This design was run with a modified .lib file in place of the original IHP SG13G2 PDK's. Gate delays, capacitances and power were changed (see the excerpt below), so these are not the results of the original IHP SG13G2. The PDK's .lef, .gds and wire RC files are unchanged.

[src/rtl/instr_decode_issue_if.sv]
// Fetch/issue/writeback handshake bundle for instr_decode_issue.
// master drives fetch, consumer-ready, writeback and flush; slave is the stage.
interface instr_decode_issue_if #(
   parameter int DATA_W = 32,
   parameter int REG_AW = 5
);
   logic              if_valid;
   logic              if_ready;
   logic [DATA_W-1:0] if_instr;
   logic [DATA_W-1:0] if_pc;
   logic              id_valid;
   logic              id_ready;
   logic [5:0]        id_opc;
   logic [REG_AW-1:0] id_rd;
   logic [REG_AW-1:0] id_rs1;
   logic [REG_AW-1:0] id_rs2;
   logic [DATA_W-1:0] id_imm;
   logic              id_use_imm;
   logic              id_we;
   logic [DATA_W-1:0] id_pc;
   logic              id_illegal;
   logic              wb_valid;
   logic [REG_AW-1:0] wb_rd;
   logic              flush;

   modport master (
      output if_valid, if_instr, if_pc,
      output id_ready, wb_valid, wb_rd, flush,
      input  if_ready, id_valid, id_opc,
      input  id_rd, id_rs1, id_rs2, id_imm,
      input  id_use_imm, id_we, id_pc, id_illegal
   );

   modport slave (
      input  if_valid, if_instr, if_pc,
      input  id_ready, wb_valid, wb_rd, flush,
      output if_ready, id_valid, id_opc,
      output id_rd, id_rs1, id_rs2, id_imm,
      output id_use_imm, id_we, id_pc, id_illegal
   );
endinterface

[src/rtl/instr_decode_issue.sv]
// Decode/issue stage: field split, operand select, scoreboard stall, 1-entry output reg.
// Optional WB_BYPASS_EN: hazard check ignores the register retiring this cycle.
module instr_decode_issue #(
   parameter int DATA_W   = 32,
   parameter int REG_AW   = 5,
   parameter int NUM_REGS = 32
) (
   input logic           clk,
   input logic           rst_n,
   instr_decode_issue_if.slave bus
);

   localparam logic [5:0] OP_ADD   = 6'h01;
   localparam logic [5:0] OP_SUB   = 6'h02;
   localparam logic [5:0] OP_STORE = 6'h03;
   localparam logic [5:0] OP_LOAD  = 6'h04;
   localparam logic [5:0] OP_MOVE  = 6'h05;
   localparam logic [5:0] OP_SGE   = 6'h06;
   localparam logic [5:0] OP_XOR   = 6'h0E;
   localparam logic [5:0] OP_NOT   = 6'h0F;
   localparam logic [5:0] OP_MOVEI = 6'h10;
   localparam logic [5:0] OP_SLI   = 6'h11;
   localparam logic [5:0] OP_SRI   = 6'h12;
   localparam logic [5:0] OP_ADDI  = 6'h13;
   localparam logic [5:0] OP_SUBI  = 6'h14;
   localparam logic [5:0] OP_JUMP  = 6'h15;
   localparam logic [5:0] OP_BRA   = 6'h16;

   typedef struct packed {
      logic              valid;
      logic [5:0]        opc;
      logic [REG_AW-1:0] rd;
      logic [REG_AW-1:0] rs1;
      logic [REG_AW-1:0] rs2;
      logic [DATA_W-1:0] imm;
      logic              use_imm;
      logic              we;
      logic              illegal;
      logic [DATA_W-1:0] pc;
   } bundle_t;

   bundle_t             q;
   bundle_t             d;
   logic [NUM_REGS-1:0] sb;
   logic [NUM_REGS-1:0] sb_n;
   logic [NUM_REGS-1:0] sb_chk;

   logic [5:0]        opc;
   logic [REG_AW-1:0] f_rd;
   logic [REG_AW-1:0] f_rs1;
   logic [REG_AW-1:0] f_rs2;
   logic [DATA_W-1:0] imm_s16;
   logic [DATA_W-1:0] imm_s26;
   logic [DATA_W-1:0] imm_z5;

   logic c_rr, c_r1, c_movei, c_ri;
   logic c_sh, c_st, c_bra, c_jmp;
   logic use1, use2, we, use_imm;
   logic [DATA_W-1:0] imm;
   logic hazard;
   logic ready;
   logic accept;

   assign opc     = bus.if_instr[31:26];
   assign f_rd    = bus.if_instr[25:21];
   assign f_rs1   = bus.if_instr[20:16];
   assign f_rs2   = bus.if_instr[15:11];
   assign imm_s16 = {{(DATA_W-16){bus.if_instr[15]}},
                     bus.if_instr[15:0]};
   assign imm_s26 = {{(DATA_W-26){bus.if_instr[25]}},
                     bus.if_instr[25:0]};
   assign imm_z5  = {{(DATA_W-5){1'b0}},
                     bus.if_instr[4:0]};

   // Opcode classes share one operand/immediate shape each.
   always_comb begin
      c_rr    = (opc == OP_ADD) || (opc == OP_SUB) ||
                ((opc >= OP_SGE) && (opc <= OP_XOR));
      c_r1    = (opc == OP_MOVE) || (opc == OP_NOT);
      c_movei = (opc == OP_MOVEI);
      c_ri    = (opc == OP_ADDI) || (opc == OP_SUBI) ||
                (opc == OP_LOAD);
      c_sh    = (opc == OP_SLI) || (opc == OP_SRI);
      c_st    = (opc == OP_STORE);
      c_bra   = (opc == OP_BRA);
      c_jmp   = (opc == OP_JUMP);
   end

   always_comb begin
      use1    = 1'b0;
      use2    = 1'b0;
      we      = 1'b0;
      use_imm = 1'b0;
      imm     = '0;
      unique case (1'b1)
         c_rr: begin
            use1 = 1'b1;
            use2 = 1'b1;
            we   = 1'b1;
         end
         c_r1: begin
            use1 = 1'b1;
            we   = 1'b1;
         end
         c_movei: begin
            we      = 1'b1;
            use_imm = 1'b1;
            imm     = imm_s16;
         end
         c_ri: begin
            use1    = 1'b1;
            we      = 1'b1;
            use_imm = 1'b1;
            imm     = imm_s16;
         end
         c_sh: begin
            use1    = 1'b1;
            we      = 1'b1;
            use_imm = 1'b1;
            imm     = imm_z5;
         end
         c_st: begin
            use1    = 1'b1;
            use2    = 1'b1;
            use_imm = 1'b1;
            imm     = imm_s16;
         end
         c_bra: begin
            use1    = 1'b1;
            use_imm = 1'b1;
            imm     = imm_s16;
         end
         c_jmp: begin
            use_imm = 1'b1;
            imm     = imm_s26;
         end
         default: begin
         end
      endcase
   end

   always_comb begin
      d         = '0;
      d.valid   = 1'b1;
      d.opc     = opc;
      d.rd      = we   ? f_rd  : '0;
      d.rs1     = use1 ? f_rs1 : '0;
      d.rs2     = use2 ? f_rs2 : '0;
      d.imm     = imm;
      d.use_imm = use_imm;
      d.we      = we;
      d.illegal = (opc > OP_BRA);
      d.pc      = bus.if_pc;
   end

   always_comb begin
      sb_chk = sb;
`ifdef WB_BYPASS_EN
      if (bus.wb_valid)
         sb_chk[bus.wb_rd] = 1'b0;
`endif
   end

   always_comb begin
      hazard = 1'b0;
      if (use1 && (f_rs1 != '0) && sb_chk[f_rs1])
         hazard = 1'b1;
      if (use2 && (f_rs2 != '0) && sb_chk[f_rs2])
         hazard = 1'b1;
      if (we && (f_rd != '0) && sb_chk[f_rd])
         hazard = 1'b1;
   end

   assign ready  = !bus.flush && !hazard &&
                   (!q.valid || bus.id_ready);
   assign accept = bus.if_valid && ready;

   // Set by a new issue must win over a same-cycle retire of that register.
   always_comb begin
      sb_n = sb;
      if (bus.wb_valid)
         sb_n[bus.wb_rd] = 1'b0;
      if (bus.flush && q.valid && !bus.id_ready && q.we)
         sb_n[q.rd] = 1'b0;
      if (accept && d.we && (d.rd != '0))
         sb_n[d.rd] = 1'b1;
      sb_n[0] = 1'b0;
   end

   always_ff @(posedge clk or negedge rst_n) begin
      if (!rst_n) begin
         q  <= '0;
         sb <= '0;
      end else begin
         sb <= sb_n;
         if (accept)
            q <= d;
         else if (bus.flush || (q.valid && bus.id_ready))
            q.valid <= 1'b0;
      end
   end

   assign bus.if_ready   = ready;
   assign bus.id_valid   = q.valid;
   assign bus.id_opc     = q.opc;
   assign bus.id_rd      = q.rd;
   assign bus.id_rs1     = q.rs1;
   assign bus.id_rs2     = q.rs2;
   assign bus.id_imm     = q.imm;
   assign bus.id_use_imm = q.use_imm;
   assign bus.id_we      = q.we;
   assign bus.id_pc      = q.pc;
   assign bus.id_illegal = q.illegal;

endmodule

[src/flat_wrapper.sv]
// flat-port wrapper written by rule: the top's interface ports become plain ports
module instr_decode_issue_flat 
#(
   parameter int DATA_W   = 32,
   parameter int REG_AW   = 5,
   parameter int NUM_REGS = 32
)
  (clk, rst_n, bus_if_valid, bus_if_instr, bus_if_pc, bus_id_ready, bus_wb_valid, bus_wb_rd, bus_flush, bus_if_ready, bus_id_valid, bus_id_opc, bus_id_rd, bus_id_rs1, bus_id_rs2, bus_id_imm, bus_id_use_imm, bus_id_we, bus_id_pc, bus_id_illegal);
  instr_decode_issue_if #(.DATA_W(DATA_W), .REG_AW(REG_AW)) bus_i ();
  input logic clk;
  input logic rst_n;
  input wire logic [$bits(bus_i.if_valid)-1:0] bus_if_valid;
  input wire logic [$bits(bus_i.if_instr)-1:0] bus_if_instr;
  input wire logic [$bits(bus_i.if_pc)-1:0] bus_if_pc;
  input wire logic [$bits(bus_i.id_ready)-1:0] bus_id_ready;
  input wire logic [$bits(bus_i.wb_valid)-1:0] bus_wb_valid;
  input wire logic [$bits(bus_i.wb_rd)-1:0] bus_wb_rd;
  input wire logic [$bits(bus_i.flush)-1:0] bus_flush;
  output wire logic [$bits(bus_i.if_ready)-1:0] bus_if_ready;
  output wire logic [$bits(bus_i.id_valid)-1:0] bus_id_valid;
  output wire logic [$bits(bus_i.id_opc)-1:0] bus_id_opc;
  output wire logic [$bits(bus_i.id_rd)-1:0] bus_id_rd;
  output wire logic [$bits(bus_i.id_rs1)-1:0] bus_id_rs1;
  output wire logic [$bits(bus_i.id_rs2)-1:0] bus_id_rs2;
  output wire logic [$bits(bus_i.id_imm)-1:0] bus_id_imm;
  output wire logic [$bits(bus_i.id_use_imm)-1:0] bus_id_use_imm;
  output wire logic [$bits(bus_i.id_we)-1:0] bus_id_we;
  output wire logic [$bits(bus_i.id_pc)-1:0] bus_id_pc;
  output wire logic [$bits(bus_i.id_illegal)-1:0] bus_id_illegal;
  assign bus_i.if_valid = bus_if_valid;
  assign bus_i.if_instr = bus_if_instr;
  assign bus_i.if_pc = bus_if_pc;
  assign bus_i.id_ready = bus_id_ready;
  assign bus_i.wb_valid = bus_wb_valid;
  assign bus_i.wb_rd = bus_wb_rd;
  assign bus_i.flush = bus_flush;
  assign bus_if_ready = bus_i.if_ready;
  assign bus_id_valid = bus_i.id_valid;
  assign bus_id_opc = bus_i.id_opc;
  assign bus_id_rd = bus_i.id_rd;
  assign bus_id_rs1 = bus_i.id_rs1;
  assign bus_id_rs2 = bus_i.id_rs2;
  assign bus_id_imm = bus_i.id_imm;
  assign bus_id_use_imm = bus_i.id_use_imm;
  assign bus_id_we = bus_i.id_we;
  assign bus_id_pc = bus_i.id_pc;
  assign bus_id_illegal = bus_i.id_illegal;
  instr_decode_issue #(.DATA_W(DATA_W), .REG_AW(REG_AW), .NUM_REGS(NUM_REGS)) u_core (.clk(clk), .rst_n(rst_n), .bus(bus_i));
endmodule
[config.mk]
export PLATFORM = ihp-sg13g2
export DESIGN_NAME = instr_decode_issue_flat
export DESIGN_NICKNAME = d
export VERILOG_FILES = /design/src/rtl/instr_decode_issue_if.sv /design/src/rtl/instr_decode_issue.sv /design/src/flat_wrapper.sv
export SDC_FILE = /design/constraint.sdc
export NUM_CORES = 1
export LEC_CHECK = 0
export BUFFER_PORTS_ARGS = -buffer_cell sg13g2_buf_2
export CORE_AREA = 18 18 167 170
export CTS_CLUSTER_SIZE = 4
export DETAILED_ROUTE_END_ITERATION = 6
export DIE_AREA = 0 0 185 188
export LIB_FILES = /design/modified/sg13g2_stdcell_typ_1p20V_25C.lib
export PLACE_DENSITY = 0.92
export SETUP_SLACK_MARGIN = 0.4
export SYNTH_ARGS = -nofsm -noshare
export SYNTH_HDL_FRONTEND = slang
export SYNTH_SLANG_ARGS = --single-unit
[constraint.sdc]
create_clock -name clk -period 3.1 [get_ports clk]
set_clock_uncertainty 0.1 [all_clocks]
set_input_delay 0.155 -clock clk [delete_from_list [all_inputs] [get_ports clk]]
set_output_delay 0.155 -clock clk [all_outputs]
set_load 0.05 [all_outputs]
[ihp-sg13g2_excerpts/config.mk]
# From ihp-sg13g2/config.mk (excerpt)
# The design's config.mk overrides what is set with ?=.
export DONT_USE_CELLS += \
sg13g2_lgcp_1 \
sg13g2_sighold \
sg13g2_slgcp_1 \
sg13g2_dfrbp_2
export IO_PLACER_V ?= Metal2
export IO_PLACER_H ?= Metal3
export MIN_ROUTING_LAYER    ?= Metal2
export MAX_ROUTING_LAYER    ?= Metal5
[ihp-sg13g2_excerpts/tech.lef]
# From ihp-sg13g2/lef/sg13g2_tech.lef (excerpt)
LAYER Metal2
  TYPE ROUTING ;
  DIRECTION VERTICAL ;
  PITCH 0.48 ;
  WIDTH 0.20 ;
END Metal2
LAYER Metal3
  TYPE ROUTING ;
  DIRECTION HORIZONTAL ;
  PITCH 0.42 ;
  WIDTH 0.20 ;
END Metal3
LAYER Metal4
  TYPE ROUTING ;
  DIRECTION VERTICAL ;
  PITCH 0.48 ;
  WIDTH 0.20 ;
END Metal4
LAYER Metal5
  TYPE ROUTING ;
  DIRECTION HORIZONTAL ;
  PITCH 0.42 ;
  WIDTH 0.20 ;
END Metal5
# From ihp-sg13g2/lef/sg13g2_stdcell.lef (excerpt)
SITE CoreSite
  CLASS CORE ;
  SIZE 0.48 BY 3.78 ;
END CoreSite
[ihp-sg13g2_excerpts/setRC.tcl]
# From ihp-sg13g2/setRC.tcl (excerpt)
# kohm/um and pF/um, for estimates until the routed wires are extracted.
set_layer_rc -layer Metal2 -resistance 2.53519E-03 -capacitance 1.69121E-04
set_layer_rc -layer Metal3 -resistance 1.54329E-03 -capacitance 1.82832E-04
set_layer_rc -layer Metal4 -resistance 6.31424E-04 -capacitance 1.66454E-04
set_layer_rc -layer Metal5 -resistance 6.84051E-04 -capacitance 8.57431E-05
set_wire_rc -signal -resistance 2.07259E-03 -capacitance 1.73072E-04
set_wire_rc -clock -resistance 2.48603E-03 -capacitance 1.44812E-04
[ihp-sg13g2_excerpts/modified/cells.lib]
/* modified .lib (not the original values) */
/* Excerpt of the modified library that the flow read. It holds, for a selection of cell families,
   the type with the most total area after synthesis of run 1. It also covers part of the worst
   setup path after synthesis of run 1. Delay tables are given for some arcs of that path, cut to
   the rows and columns near its slews and loads. Of an arc's conditions, only those that set its
   delay on the path are kept. The other tables are samples, cut to their first index points. Other
   cells, attributes and tables are omitted. */
/* /design/modified/sg13g2_stdcell_typ_1p20V_25C.lib (modified) */
library (sg13g2_stdcell_typ_1p20V_25C) {
  delay_model : table_lookup;
  capacitive_load_unit (1,pf);
  leakage_power_unit : "1pW";
  time_unit : "1ns";
  voltage_unit : "1V";
  input_threshold_pct_fall : 50;
  input_threshold_pct_rise : 50;
  nom_voltage : 1.2;
  output_threshold_pct_fall : 50;
  output_threshold_pct_rise : 50;
  slew_lower_threshold_pct_fall : 20;
  slew_lower_threshold_pct_rise : 20;
  slew_upper_threshold_pct_fall : 80;
  slew_upper_threshold_pct_rise : 80;
  power_lut_template (POWER_7x7ds1) {
    variable_1 : input_transition_time;
    variable_2 : total_output_net_capacitance;
  }
  lu_table_template (TIMING_DELAY_7x7ds1) {
    variable_1 : input_net_transition;
    variable_2 : total_output_net_capacitance;
  }
  power_lut_template (passive_POWER_7x1ds1) {
    variable_1 : input_transition_time;
  }
  cell (sg13g2_a21o_1) {
    area : 12.7008;
    cell_leakage_power : 229.529;
    pin (X) {
      direction : "output";
      function : "((A1*A2)+B1)";
      timing () {
        related_pin : "B1";
        timing_sense : positive_unate;
        timing_type : combinational;
        when : "(A1 * !A2)";
        cell_fall (TIMING_DELAY_7x7ds1) {
          index_1 ("0.0186, 0.0966, 0.174");
          index_2 ("0.001, 0.0234");
          values ( \
            "0.159548, 0.273913", \
            "0.216914, 0.331937", \
            "0.2587, 0.376412" \
          );
        }
      }
    }
    pin (A1) {
      direction : "input";
      capacitance : 0.00301651;
    }
    pin (A2) {
      direction : "input";
      capacitance : 0.00311615;
    }
    pin (B1) {
      direction : "input";
      capacitance : 0.00292111;
    }
  }
  cell (sg13g2_a221oi_1) {
    area : 14.5152;
    pin (Y) {
      direction : "output";
      function : "!((A1*A2)+(B1*B2)+C1)";
      timing () {
        related_pin : "B1";
        timing_sense : negative_unate;
        timing_type : combinational;
        when : "(A1 * !A2 * B2 * !C1)";
        cell_rise (TIMING_DELAY_7x7ds1) {
          index_1 ("0.0186, 0.0966, 0.174");
          index_2 ("0.001, 0.0234, 0.039");
          values ( \
            "0.168921, 0.524331, 0.767803", \
            "0.216126, 0.576932, 0.821461", \
            "0.250607, 0.622893, 0.868036" \
          );
        }
      }
    }
    pin (A1) {
      direction : "input";
      capacitance : 0.00329287;
    }
    pin (A2) {
      direction : "input";
      capacitance : 0.00333274;
    }
    pin (B1) {
      direction : "input";
      capacitance : 0.00324623;
    }
    pin (B2) {
      direction : "input";
      capacitance : 0.00335285;
    }
    pin (C1) {
      direction : "input";
      capacitance : 0.00317005;
    }
  }
  cell (sg13g2_and2_1) {
    area : 9.072;
    cell_leakage_power : 127.977;
    pin (X) {
      direction : "output";
      function : "(A*B)";
    }
    pin (A) {
      direction : "input";
      capacitance : 0.00223745;
    }
    pin (B) {
      direction : "input";
      capacitance : 0.00223179;
    }
  }
  cell (sg13g2_and4_1) {
    area : 14.5152;
    pin (X) {
      direction : "output";
      function : "(A*B*C*D)";
      timing () {
        related_pin : "D";
        timing_sense : positive_unate;
        timing_type : combinational;
        cell_fall (TIMING_DELAY_7x7ds1) {
          index_1 ("0.0186, 0.0966");
          index_2 ("0.001, 0.0234");
          values ( \
            "0.0981668, 0.175851", \
            "0.150056, 0.22838" \
          );
        }
      }
    }
    pin (A) {
      direction : "input";
      capacitance : 0.0020854;
    }
    pin (B) {
      direction : "input";
      capacitance : 0.0021963;
    }
    pin (C) {
      direction : "input";
      capacitance : 0.00219225;
    }
    pin (D) {
      direction : "input";
      capacitance : 0.00219925;
    }
  }
  cell (sg13g2_buf_1) {
    area : 7.2576;
    pin (X) {
      direction : "output";
      function : "A";
      timing () {
        related_pin : "A";
        timing_sense : positive_unate;
        timing_type : combinational;
        cell_rise (TIMING_DELAY_7x7ds1) {
          index_1 ("0.0186, 0.0966, 0.174");
          index_2 ("0.0234, 0.039, 0.0648");
          values ( \
            "0.138378, 0.190669, 0.276983", \
            "0.179074, 0.23145, 0.317628", \
            "0.204935, 0.257212, 0.343535" \
          );
        }
      }
    }
    pin (A) {
      direction : "input";
      capacitance : 0.0026708;
    }
  }
  cell (sg13g2_buf_16) {
    area : 45.36;
    cell_leakage_power : 1066.75;
    pin (X) {
      direction : "output";
      function : "A";
      internal_power () {
        related_pin : "A";
        rise_power (POWER_7x7ds1) {
          index_1 ("0.0186, 0.0966, 0.174");
          index_2 ("0.001, 0.3744");
          values ( \
            "0.0710501, 0.0790669", \
            "0.0699328, 0.0754972", \
            "0.0710709, 0.0742778" \
          );
        }
      }
    }
    pin (A) {
      direction : "input";
      capacitance : 0.0201189;
    }
  }
  cell (sg13g2_buf_4) {
    area : 14.5152;
    pin (X) {
      direction : "output";
      function : "A";
      timing () {
        related_pin : "A";
        timing_sense : positive_unate;
        timing_type : combinational;
        cell_rise (TIMING_DELAY_7x7ds1) {
          index_1 ("0.174, 0.3294, 0.6408");
          index_2 ("0.001, 0.0936");
          values ( \
            "0.170483, 0.265601", \
            "0.223219, 0.324776", \
            "0.300478, 0.41234" \
          );
        }
      }
    }
    pin (A) {
      direction : "input";
      capacitance : 0.00436854;
    }
  }
  cell (sg13g2_dfrbpq_1) {
    area : 48.9888;
    cell_leakage_power : 735.143;
    pin (Q) {
      direction : "output";
      function : "IQ";
      timing () {
        related_pin : "CLK";
        timing_sense : non_unate;
        timing_type : rising_edge;
        cell_rise (TIMING_DELAY_7x7ds1) {
          index_1 ("0.0186, 0.0966");
          index_2 ("0.001, 0.0234, 0.039");
          values ( \
            "0.201642, 0.285807, 0.341685", \
            "0.250109, 0.335016, 0.391043" \
          );
        }
      }
    }
    pin (CLK) {
      direction : "input";
      capacitance : 0.00235423;
      internal_power () {
        rise_power (passive_POWER_7x1ds1) {
          index_1 ("0.0186, 0.0966");
          values ( \
            "0.0082851, 0.00799537" \
          );
        }
      }
    }
    pin (D) {
      direction : "input";
      capacitance : 0.00120668;
    }
    pin (RESET_B) {
      direction : "input";
      capacitance : 0.00432366;
    }
    ff (IQ,IQN) {
      clear : "RESET_B'";
      clocked_on : "CLK";
      next_state : "D";
    }
  }
  cell (sg13g2_inv_1) {
    area : 5.4432;
    cell_leakage_power : 80.6441;
    pin (Y) {
      direction : "output";
      function : "!(A)";
      timing () {
        related_pin : "A";
        timing_sense : negative_unate;
        timing_type : combinational;
        cell_rise (TIMING_DELAY_7x7ds1) {
          index_1 ("0.0186, 0.0966");
          index_2 ("0.001, 0.0234");
          values ( \
            "0.0255002, 0.105272", \
            "0.0493934, 0.15795" \
          );
        }
      }
    }
    pin (A) {
      direction : "input";
      capacitance : 0.00335492;
    }
  }
  cell (sg13g2_mux2_1) {
    area : 18.144;
    cell_leakage_power : 315.314;
    pin (X) {
      direction : "output";
      function : "(!S*A0)+(S*A1)";
      internal_power () {
        related_pin : "S";
        rise_power (POWER_7x7ds1) {
          index_1 ("0.0186, 0.0966, 0.174");
          index_2 ("0.001, 0.0234, 0.039");
          values ( \
            "0.012889, 0.0134295, 0.0134685", \
            "0.0127593, 0.0132724, 0.0133553", \
            "0.012715, 0.0131275, 0.013215" \
          );
        }
      }
    }
    pin (A0) {
      direction : "input";
      capacitance : 0.00286397;
    }
    pin (A1) {
      direction : "input";
      capacitance : 0.00297115;
    }
    pin (S) {
      direction : "input";
      capacitance : 0.00520182;
    }
  }
  cell (sg13g2_mux4_1) {
    area : 38.1024;
    pin (X) {
      direction : "output";
      function : "(A0*(!S0*!S1))+(A1*(S0*!S1))+(A2*(!S0*S1))+(A3*(S0*S1))";
      timing () {
        related_pin : "S0";
        timing_sense : negative_unate;
        timing_type : combinational;
        when : "(A2 * !A3 * S1)";
        cell_fall (TIMING_DELAY_7x7ds1) {
          index_1 ("0.0966, 0.174, 0.3294");
          index_2 ("0.001, 0.0234");
          values ( \
            "0.288346, 0.387734", \
            "0.319413, 0.418692", \
            "0.365123, 0.464168" \
          );
        }
      }
    }
    pin (A0) {
      direction : "input";
      capacitance : 0.00286587;
    }
    pin (A1) {
      direction : "input";
      capacitance : 0.00284253;
    }
    pin (A2) {
      direction : "input";
      capacitance : 0.00286448;
    }
    pin (A3) {
      direction : "input";
      capacitance : 0.00292809;
    }
    pin (S0) {
      direction : "input";
      capacitance : 0.00849624;
    }
    pin (S1) {
      direction : "input";
      capacitance : 0.00516859;
    }
  }
  cell (sg13g2_nand2b_1) {
    area : 9.072;
    cell_leakage_power : 163.345;
    pin (Y) {
      direction : "output";
      function : "!(!A_N*B)";
      timing () {
        related_pin : "A_N";
        timing_sense : positive_unate;
        timing_type : combinational;
        cell_rise (TIMING_DELAY_7x7ds1) {
          index_1 ("0.0186, 0.0966");
          index_2 ("0.001, 0.0234");
          values ( \
            "0.0656333, 0.148129", \
            "0.107656, 0.190871" \
          );
        }
      }
    }
    pin (A_N) {
      direction : "input";
      capacitance : 0.00253366;
    }
    pin (B) {
      direction : "input";
      capacitance : 0.00341867;
    }
  }
  cell (sg13g2_nor2b_1) {
    area : 9.072;
    cell_leakage_power : 119.837;
    pin (Y) {
      direction : "output";
      function : "!(A+!B_N)";
      timing () {
        related_pin : "A";
        timing_sense : negative_unate;
        timing_type : combinational;
        cell_rise (TIMING_DELAY_7x7ds1) {
          index_1 ("0.0186, 0.0966, 0.174");
          index_2 ("0.001, 0.0234, 0.039");
          values ( \
            "0.04168, 0.198344, 0.304742", \
            "0.0687398, 0.239965, 0.346499", \
            "0.0833272, 0.279426, 0.387641" \
          );
        }
      }
    }
    pin (A) {
      direction : "input";
      capacitance : 0.00333277;
    }
    pin (B_N) {
      direction : "input";
      capacitance : 0.00258316;
    }
  }
  cell (sg13g2_o21ai_1) {
    area : 9.072;
    cell_leakage_power : 124.107;
    pin (Y) {
      direction : "output";
      function : "!((A1+A2)*B1)";
      timing () {
        related_pin : "A1";
        timing_sense : negative_unate;
        timing_type : combinational;
        cell_rise (TIMING_DELAY_7x7ds1) {
          index_1 ("0.0186, 0.0966, 0.174");
          index_2 ("0.001, 0.0234");
          values ( \
            "0.0721888, 0.241517", \
            "0.102976, 0.276515", \
            "0.122995, 0.306466" \
          );
        }
      }
    }
    pin (A1) {
      direction : "input";
      capacitance : 0.00310183;
    }
    pin (A2) {
      direction : "input";
      capacitance : 0.00307335;
    }
    pin (B1) {
      direction : "input";
      capacitance : 0.00295286;
    }
  }
  cell (sg13g2_or2_1) {
    area : 9.072;
    cell_leakage_power : 133.278;
    pin (X) {
      direction : "output";
      function : "(A+B)";
      timing () {
        related_pin : "B";
        timing_sense : positive_unate;
        timing_type : combinational;
        cell_fall (TIMING_DELAY_7x7ds1) {
          index_1 ("0.0186, 0.0966, 0.174");
          index_2 ("0.001, 0.0234, 0.039");
          values ( \
            "0.137626, 0.241272, 0.298642", \
            "0.188763, 0.293794, 0.351683", \
            "0.225032, 0.332486, 0.390749" \
          );
        }
      }
    }
    pin (A) {
      direction : "input";
      capacitance : 0.00204906;
    }
    pin (B) {
      direction : "input";
      capacitance : 0.00190661;
    }
  }
  cell (sg13g2_xnor2_1) {
    area : 14.5152;
    cell_leakage_power : 146.075;
    pin (Y) {
      direction : "output";
      function : "!(A^B)";
      timing () {
        related_pin : "A";
        timing_sense : non_unate;
        timing_type : combinational;
        cell_rise (TIMING_DELAY_7x7ds1) {
          index_1 ("0.0186, 0.0966");
          index_2 ("0.001, 0.0234, 0.039");
          values ( \
            "0.070171, 0.240475, 0.356488", \
            "0.1057, 0.281972, 0.398454" \
          );
        }
      }
    }
    pin (A) {
      direction : "input";
      capacitance : 0.00674615;
    }
    pin (B) {
      direction : "input";
      capacitance : 0.00610597;
    }
  }
}
Results with the modified .lib:
## The excerpt's cells in the synthesized netlist of run 1

Instances and area:

| cell | number | area of all instances (um2) |
|---|---|---|
| dfrbpq_1 | 114 | 5,584.7 |
| mux2_1 | 96 | 1,741.8 |
| mux4_1 | 17 | 647.7 |
| buf_16 | 11 | 499.0 |
| o21ai_1 | 50 | 453.6 |
| a21o_1 | 31 | 393.7 |
| buf_1 | 41 | 297.6 |
| and2_1 | 29 | 263.1 |
| nand2b_1 | 26 | 235.9 |
| nor2b_1 | 22 | 199.6 |
| a221oi_1 | 8 | 116.1 |
| and4_1 | 5 | 72.6 |
| or2_1 | 7 | 63.5 |
| inv_1 | 11 | 59.9 |
| buf_4 | 3 | 43.5 |
| xnor2_1 | 1 | 14.5 |
| other types (15) | 127 | 1,235.5 |
| all cells | 599 | 11,922.3 |

## Cell delays on the worst setup path before layout of run 1

Ideal clock, no wire load.

- Path type: input to output
- Input arrival: 0.1550 ns

Arc by arc:

| cell | arc | edges | slew at the input (ns) | fanout | load (pF) | arc delay (ns) |
|---|---|---|---|---|---|---|
| buf_1 | A->X | rise->rise | 0.0000 | 6 | 0.0489 | 0.2141 |
| mux4_1 | S0->X | rise->fall | 0.2478 | 1 | 0.0019 | 0.3450 |
| or2_1 | B->X | fall->fall | 0.0478 | 1 | 0.0022 | 0.1621 |
| and4_1 | D->X | fall->fall | 0.0417 | 2 | 0.0061 | 0.1314 |
| a21o_1 | B1->X | fall->fall | 0.0491 | 1 | 0.0033 | 0.1935 |
| a221oi_1 | B1->Y | fall->rise | 0.0507 | 1 | 0.0046 | 0.2451 |
| buf_4 | A->X | rise->rise | 0.2240 | 8 | 0.0288 | 0.2166 |
| buf_1 | A->X | rise->rise | 0.0647 | 10 | 0.0318 | 0.1906 |
| and3_1 | C->X | rise->rise | 0.1652 | 1 | 0.0500 | 0.3933 |

- Data arrival time: 2.2466 ns
- Data required time: 2.8450 ns
- Slack: 0.5984 ns

Results with the modified .lib:
==> results.cfg, run 1 <==
[clock_network]
cts_tree = built
clk_pin_slew_ns = 0.03
htreeDepth = 5
clockBufferDepth = 3
numCtsBuffers = 49
cts.sinks = 114
clock_latency_ns = 0.48
clockRootBuffer = buf_8

[timing]
drv_fanout = 1
setup_viol = 0
period_needed_ns = 2.92
drv_slew = 0
worst_slew_pin_slew_ns = 0.808
finalCritPeriodShare = 0.942
rsz0062_at_grt = yes
hold_viol = 0
fin_hold_ws_ns = 0.0346
finalSetupTns_ns = 0
slew_headroom = 0.678
setup_slack_ns = 0.179
fmax_mhz = 342

[routing]
drt_wl_total_um = 32400
routed_via_density = 6.84
first_iter_violations = 639
drt_pass1_iterations = 5
drtAntennaViolNets = 0
wl_per_cell_um = 35.5
drc_errors = 0
num_vias = 6236

[critical_path]
r2r_start = u_core.sb[3]
cp_num_buf_inv = 6
crit_family = buffers and inverters
path_class = register to register
ff2ff_path_depth = 13
path_cells = mux2_1 -> a221oi_1 -> or4_1 -> nand3_1 -> a221oi_1 -> buf_1 -> buf_1 -> buf_1 -> buf_1 -> nand2_2 -> buf_8 -> buf_4 -> mux2_1
cp.arrival_ns = 3.14
cpPeakStageDelay_ns = 0.39
cpMostUsedCell = buf_1
cp.required_ns = 3.32
r2r_slack_ns = 0.18
cp-end-kind = register
critPathMaxFanout = 8
r2r_end = u_core.bus.id_imm[2]
crit_slowest_cell = a221oi_1
critPathLaunchType = register

[synth]
synth_compound_gate_area_share = 0.0963
synthMuxAreaShare = 0.200
synthSimpleGateAreaFrac = 0.151
ys_warn_count = 1
avgSynthCellArea_sq_um = 19.9
synthesis.area_sq_um = 11900
netlist_instances = 599
synth_xor_area_frac = 0.00122
syn_nets = 674
synth_comb_area_leader = multiplexers
synthDistinctLibCells = 31
synthFlopType = dfrbpq_1
ys_ff_latch = 114
ys_seq_area_frac = 0.468

[floorplanning]
die_h_um = 188
die_w_um = 185
boundaryPins = 165
die_area_sq_um = 34800
start_util = 0.545
std_cell_rows = 39
taps = 0
coreArea_sq_um = 21900

[worst_hold_path]
hold_depth = 3
min_path_type = input port to register
holdPathEnd = u_core.bus.id_rs2[2]
min-delay-start = bus_if_instr[13]

[finish]
multi_input_area_sq_um = 5350
nets = 975
antenna_cells = 0
fillers = 833
drive_above_1_share = 0.273
fin_cells = 912
ff_latch_area_sq_um = 5600
area_growth_pct = 35.2

[placement]
numPortBuffers = 164
gp_routability_congestion = 0.532
dpl.hpwl_um = 21500
detailedPlace.worstSlack_ns = 0.198
placed_cells = 772

[grt]
antenna_found_initial = 0
globalRouteOverflowTotal = 0
grt_pass1_wl_um = 46900
grt.metal3_usage = 0.173
grt_pass1_vias = 6115
track_usage = 0.119
grt_util_metal2 = 0.311
grt.busiest_layer = Metal2
grt_max_degree = 17
grtUsagemetal4 = 0.00830

[power]
power.total_mw = 5.03
powerDensity_nw_per_um2 = 312
ir_worst_vdd_uv = 3090
p_leak_nw = 499

[job]
max_cap_viol_count = 0

[run_status]
violations = fanout limit
status = finished, violations left
[kinds of logic after synthesis]
kind of cell,Yosys count
AO/OA/AOI/OAI,109
XOR/XNOR,1
buffers and inverters,72
flip-flops,114
multiplexers,113
AND/OR/NAND/NOR,190
[power by group]
part | internal (mW) | total, mW | switching (mW)
Clock | 1.54 | 2.21 | 0.673
Sequential | 1.69 | 1.78 | 0.0983
Combinational | 0.455 | 1.03 | 0.579
[layout by cell type (no fill, tap or decap), types with 6 or more instances in the layout]
master	count
a21oi_1	18
buf_8	41
a21o_1	31
dlygate4sd3_1	59
mux2_1	96
buf_16	22
and2_1	29
a221oi_1	8
mux4_1	17
dfrbpq_2	6
nand3b_1	8
nor3_1	17
nor2_1	17
o21ai_1	50
nand2b_1	26
or2_1	7
inv_1	11
buf_2	173
buf_1	74
nand3_1	11
nand2_1	15
nor2b_1	22
nand4_1	21
dfrbpq_1	108
[area by class of cell]
cell class                      count  share of cell area
Clock buffer                       63              0.0996
Inverter                           11             0.00371
Multi-Input combinational cell    413               0.332
Sequential cell                   114               0.347
Timing Repair Buffer              311               0.217
[registers in the layout (all words and copies together) (netlist names)]
| name | flops |
|---|---|
| u_core.sb | 31 |
| u_core.bus.id_rs1 | 5 |
| u_core.bus.id_opc | 6 |
| u_core.bus.id_pc | 32 |
| u_core.bus.id_use_imm | 1 |
| u_core.bus.id_rs2 | 5 |
| u_core.bus.id_valid | 1 |
| u_core.bus.id_illegal | 1 |
| u_core.bus.id_we | 1 |
| u_core.bus.id_imm | 26 |
| u_core.bus.id_rd | 5 |
[stage by stage]
stage	cell area [sq um]	util
floorplan	11900	-
global placement	13100	0.599
detailed placement	13100	0.599
CTS	15800	0.723
global route	16100	0.737
finish	16100	0.737
[tightest hold or removal path: cells and delay by family]
| kind | cells | cell delay (ns) |
|---|---|---|
| buffers and inverters | 1 | 0.15 |
| muxes | 1 | 0.13 |
| and+or+nand+nor | 1 | 0.13 |
[per-layer routing]
| metal | share of wire | routed length, um |
|---|---|---|
| Metal2 | 0.52 | 16800 |
| Metal3 | 0.40 | 12900 |
| Metal4 | 0.080 | 2600 |
| Metal5 | 0.0012 | 40 |
[synthesized netlist by cell type (5+ instances only)]
library cell	instances	area, sq um
a21o_1	31	394
a21oi_1	18	163
a221oi_1	8	116
and2_1	29	263
and3_1	6	76.2
and4_1	5	72.6
buf_1	41	298
buf_16	11	499
dfrbpq_1	114	5580
inv_1	11	59.9
mux2_1	96	1740
mux4_1	17	648
nand2_1	15	109
nand2b_1	26	236
nand3_1	11	99.8
nand3b_1	8	102
nand4_1	21	229
nor2_1	17	123
nor2b_1	22	200
nor3_1	17	154
o21ai_1	50	454
or2_1	7	63.5
[worst max path at each step]
stage	startpoint	to	cells past startpoint
floorplan	bus_if_instr[16]	bus_if_ready	9
global placement	bus_if_instr[16]	u_core.sb[8]	12
detailed placement	bus_if_instr[16]	u_core.sb[8]	12
CTS	u_core.sb[3]	bus_if_ready	9
global route	u_core.sb[3]	u_core.bus.id_imm[2]	13
finish	u_core.sb[3]	u_core.bus.id_imm[2]	13
[repair_timing]
item,CTS,global route
setup endpoints to repair,31,108
hold buffers,59,0
endpoints found under the hold margin,66,0
gates resized for setup,17,29
setup buffers,12,6
pin swaps,5,18
Note: power is estimated with default switching activity, not from simulation.
==> run 2: changes to the inputs <==
--- a/config.mk
+++ b/config.mk
@@ -5,11 +5,11 @@
 export SDC_FILE = /design/constraint.sdc
 export NUM_CORES = 1
 export LEC_CHECK = 0
-export BUFFER_PORTS_ARGS = -buffer_cell sg13g2_buf_2
-export CORE_AREA = 18 18 167 170
+export CORE_AREA = 18 18 157 160
 export CTS_CLUSTER_SIZE = 4
 export DETAILED_ROUTE_END_ITERATION = 6
-export DIE_AREA = 0 0 185 188
+export DIE_AREA = 0 0 175 178
+export DONT_BUFFER_PORTS = 1
 export LIB_FILES = /design/modified/sg13g2_stdcell_typ_1p20V_25C.lib
 export PLACE_DENSITY = 0.92
 export SETUP_SLACK_MARGIN = 0.4
Results with the modified .lib:
==> results.cfg, run 2 (synthesis results as in run 1) <==
[routing]
drc_errors = 0
num_vias = 5612
drt_pass1_iterations = 5
first_iter_violations = 678
drtAntennaViolNets = 0
routed_via_density = 7.83
drt_wl_total_um = 30200
wl_per_cell_um = 42.1

[placement]
place_area_sq_um = 11300
numPortBuffers = 0
gp_routability_congestion = 0.545
detailedPlace.worstSlack_ns = 0.282
placed_cells = 569
dpl.hpwl_um = 18900

[floorplanning]
die_w_um = 175
boundaryPins = 165
taps = 0
start_util = 0.615
die_h_um = 178
std_cell_rows = 37
die_area_sq_um = 31200
coreArea_sq_um = 19400

[clock_network]
clockBufferDepth = 3
numCtsBuffers = 49
clk_pin_slew_ns = 0.03
cts_tree = built
cts.sinks = 114
clockRootBuffer = buf_8
clock_latency_ns = 0.48
htreeDepth = 5

[power]
powerDensity_nw_per_um2 = 335
ir_worst_vdd_uv = 3270
p_leak_nw = 452
power.total_mw = 4.80

[critical_path]
cp.arrival_ns = 2.81
path_class = input port to register
critPathLaunchType = input port
cp.required_ns = 3.31
cp-end-kind = register
critPathMaxFanout = 9

[timing]
fmax_mhz = 386
drv_slew = 0
hold_viol = 0
drv_fanout = 3
setup_slack_ns = 0.509
period_needed_ns = 2.59
finalSetupTns_ns = 0
slew_headroom = 0.724
finalCritPeriodShare = 0.836
setup_viol = 0
rsz0062_at_grt = no
worst_slew_pin_slew_ns = 0.691

[finish]
fin_cells = 717
largest_register_ffs = 32
final_cell_mix = dfrbpq_1 (114), mux2_1 (96), dlygate4sd3_1 (73), o21ai_1 (50), buf_8 (37)
nets = 780
design_area_sq_um = 14300
area_growth_pct = 20.1
final_common_cell = dfrbpq_1
drive_above_1_share = 0.103
antenna_cells = 0

[run_status]
status = finished, violations left
violations = fanout limit

[grt]
track_usage = 0.128
grt_max_degree = 115
antenna_found_initial = 0
globalRouteOverflowTotal = 0
grt_pass1_vias = 5388
grt_pass1_wl_um = 44200

[job]
max_cap_viol_count = 0

[worst_hold_path]
min_path_type = input port to register
==> run 2: cell type report <==
cell class | count | area, sq um
Sequential cell | 114 | 5580
Multi-Input combinational cell | 413 | 5370
Fill cell | 690 | 5080
Timing Repair Buffer | 116 | 1700
Clock buffer | 63 | 1610
Inverter | 11 | 59.9
==> run 2: final timing paths <==
| check | cells past startpoint | endpoint | slack (ns) | start |
|---|---|---|---|---|
| hold reg to reg | 3 | u_core.sb[30] | 0.45 | u_core.sb[30] |
| hold / removal | 4 | u_core.sb[7] | 0.03 | bus_wb_rd[2] |
| max in group asynchronous | 3 | u_core.bus.id_pc[8] | 2.21 | rst_n |
| setup reg to reg | 12 | u_core.bus.id_use_imm | 0.51 | u_core.sb[3] |
| min in group asynchronous | 2 | u_core.bus.id_imm[9] | 0.40 | rst_n |
| setup / recovery | 11 | u_core.sb[17] | 0.51 | bus_if_instr[21] |
==> run 2: power breakdown <==
part           internal [mW]  switching, mW  total, mW
sequential              1.69          0.417       2.10
combinational          0.316          0.187      0.504
clock                   1.54          0.657       2.20
==> run 2: routing by layer <==
| layer | routed length [um] | global-route usage |
|---|---|---|
| Metal2 | 14100 | 0.323 |
| Metal3 | 13900 | 0.199 |
| Metal5 | 84 | 0 |
| Metal4 | 2150 | 0.00891 |
==> run 2: repair_timing <==
action / CTS / global route
gates cloned: 0 / 0
pin swaps: 3 / 1
gates resized for setup: 1 / 13
hold buffers: 72 / 3
endpoints found under the setup margin: 86 / 94
hold endpoints to repair: 226 / 80
setup buffers: 4 / 1
==> run 2: critical path, stage by stage <==
cell	delay, ns
dlygate4sd3_1	0.54
buf_2	0.21
nor2b_2	0.16
a221oi_1	0.31
nand3b_1	0.16
or4_1	0.18
and3_1	0.22
buf_1	0.25
buf_1	0.28
nand4_1	0.23
nand2b_1	0.10
==> run 2: through the flow <==
| step | hold slack, ns | utilization |
|---|---|---|
| CTS | -0.205 | 0.728 |
| finish | 0.0268 | 0.738 |
| detailed placement | 0.168 | 0.582 |
| global placement | 0.175 | 0.582 |
| global route | 0.0339 | 0.738 |
| floorplan | 0.150 | - |
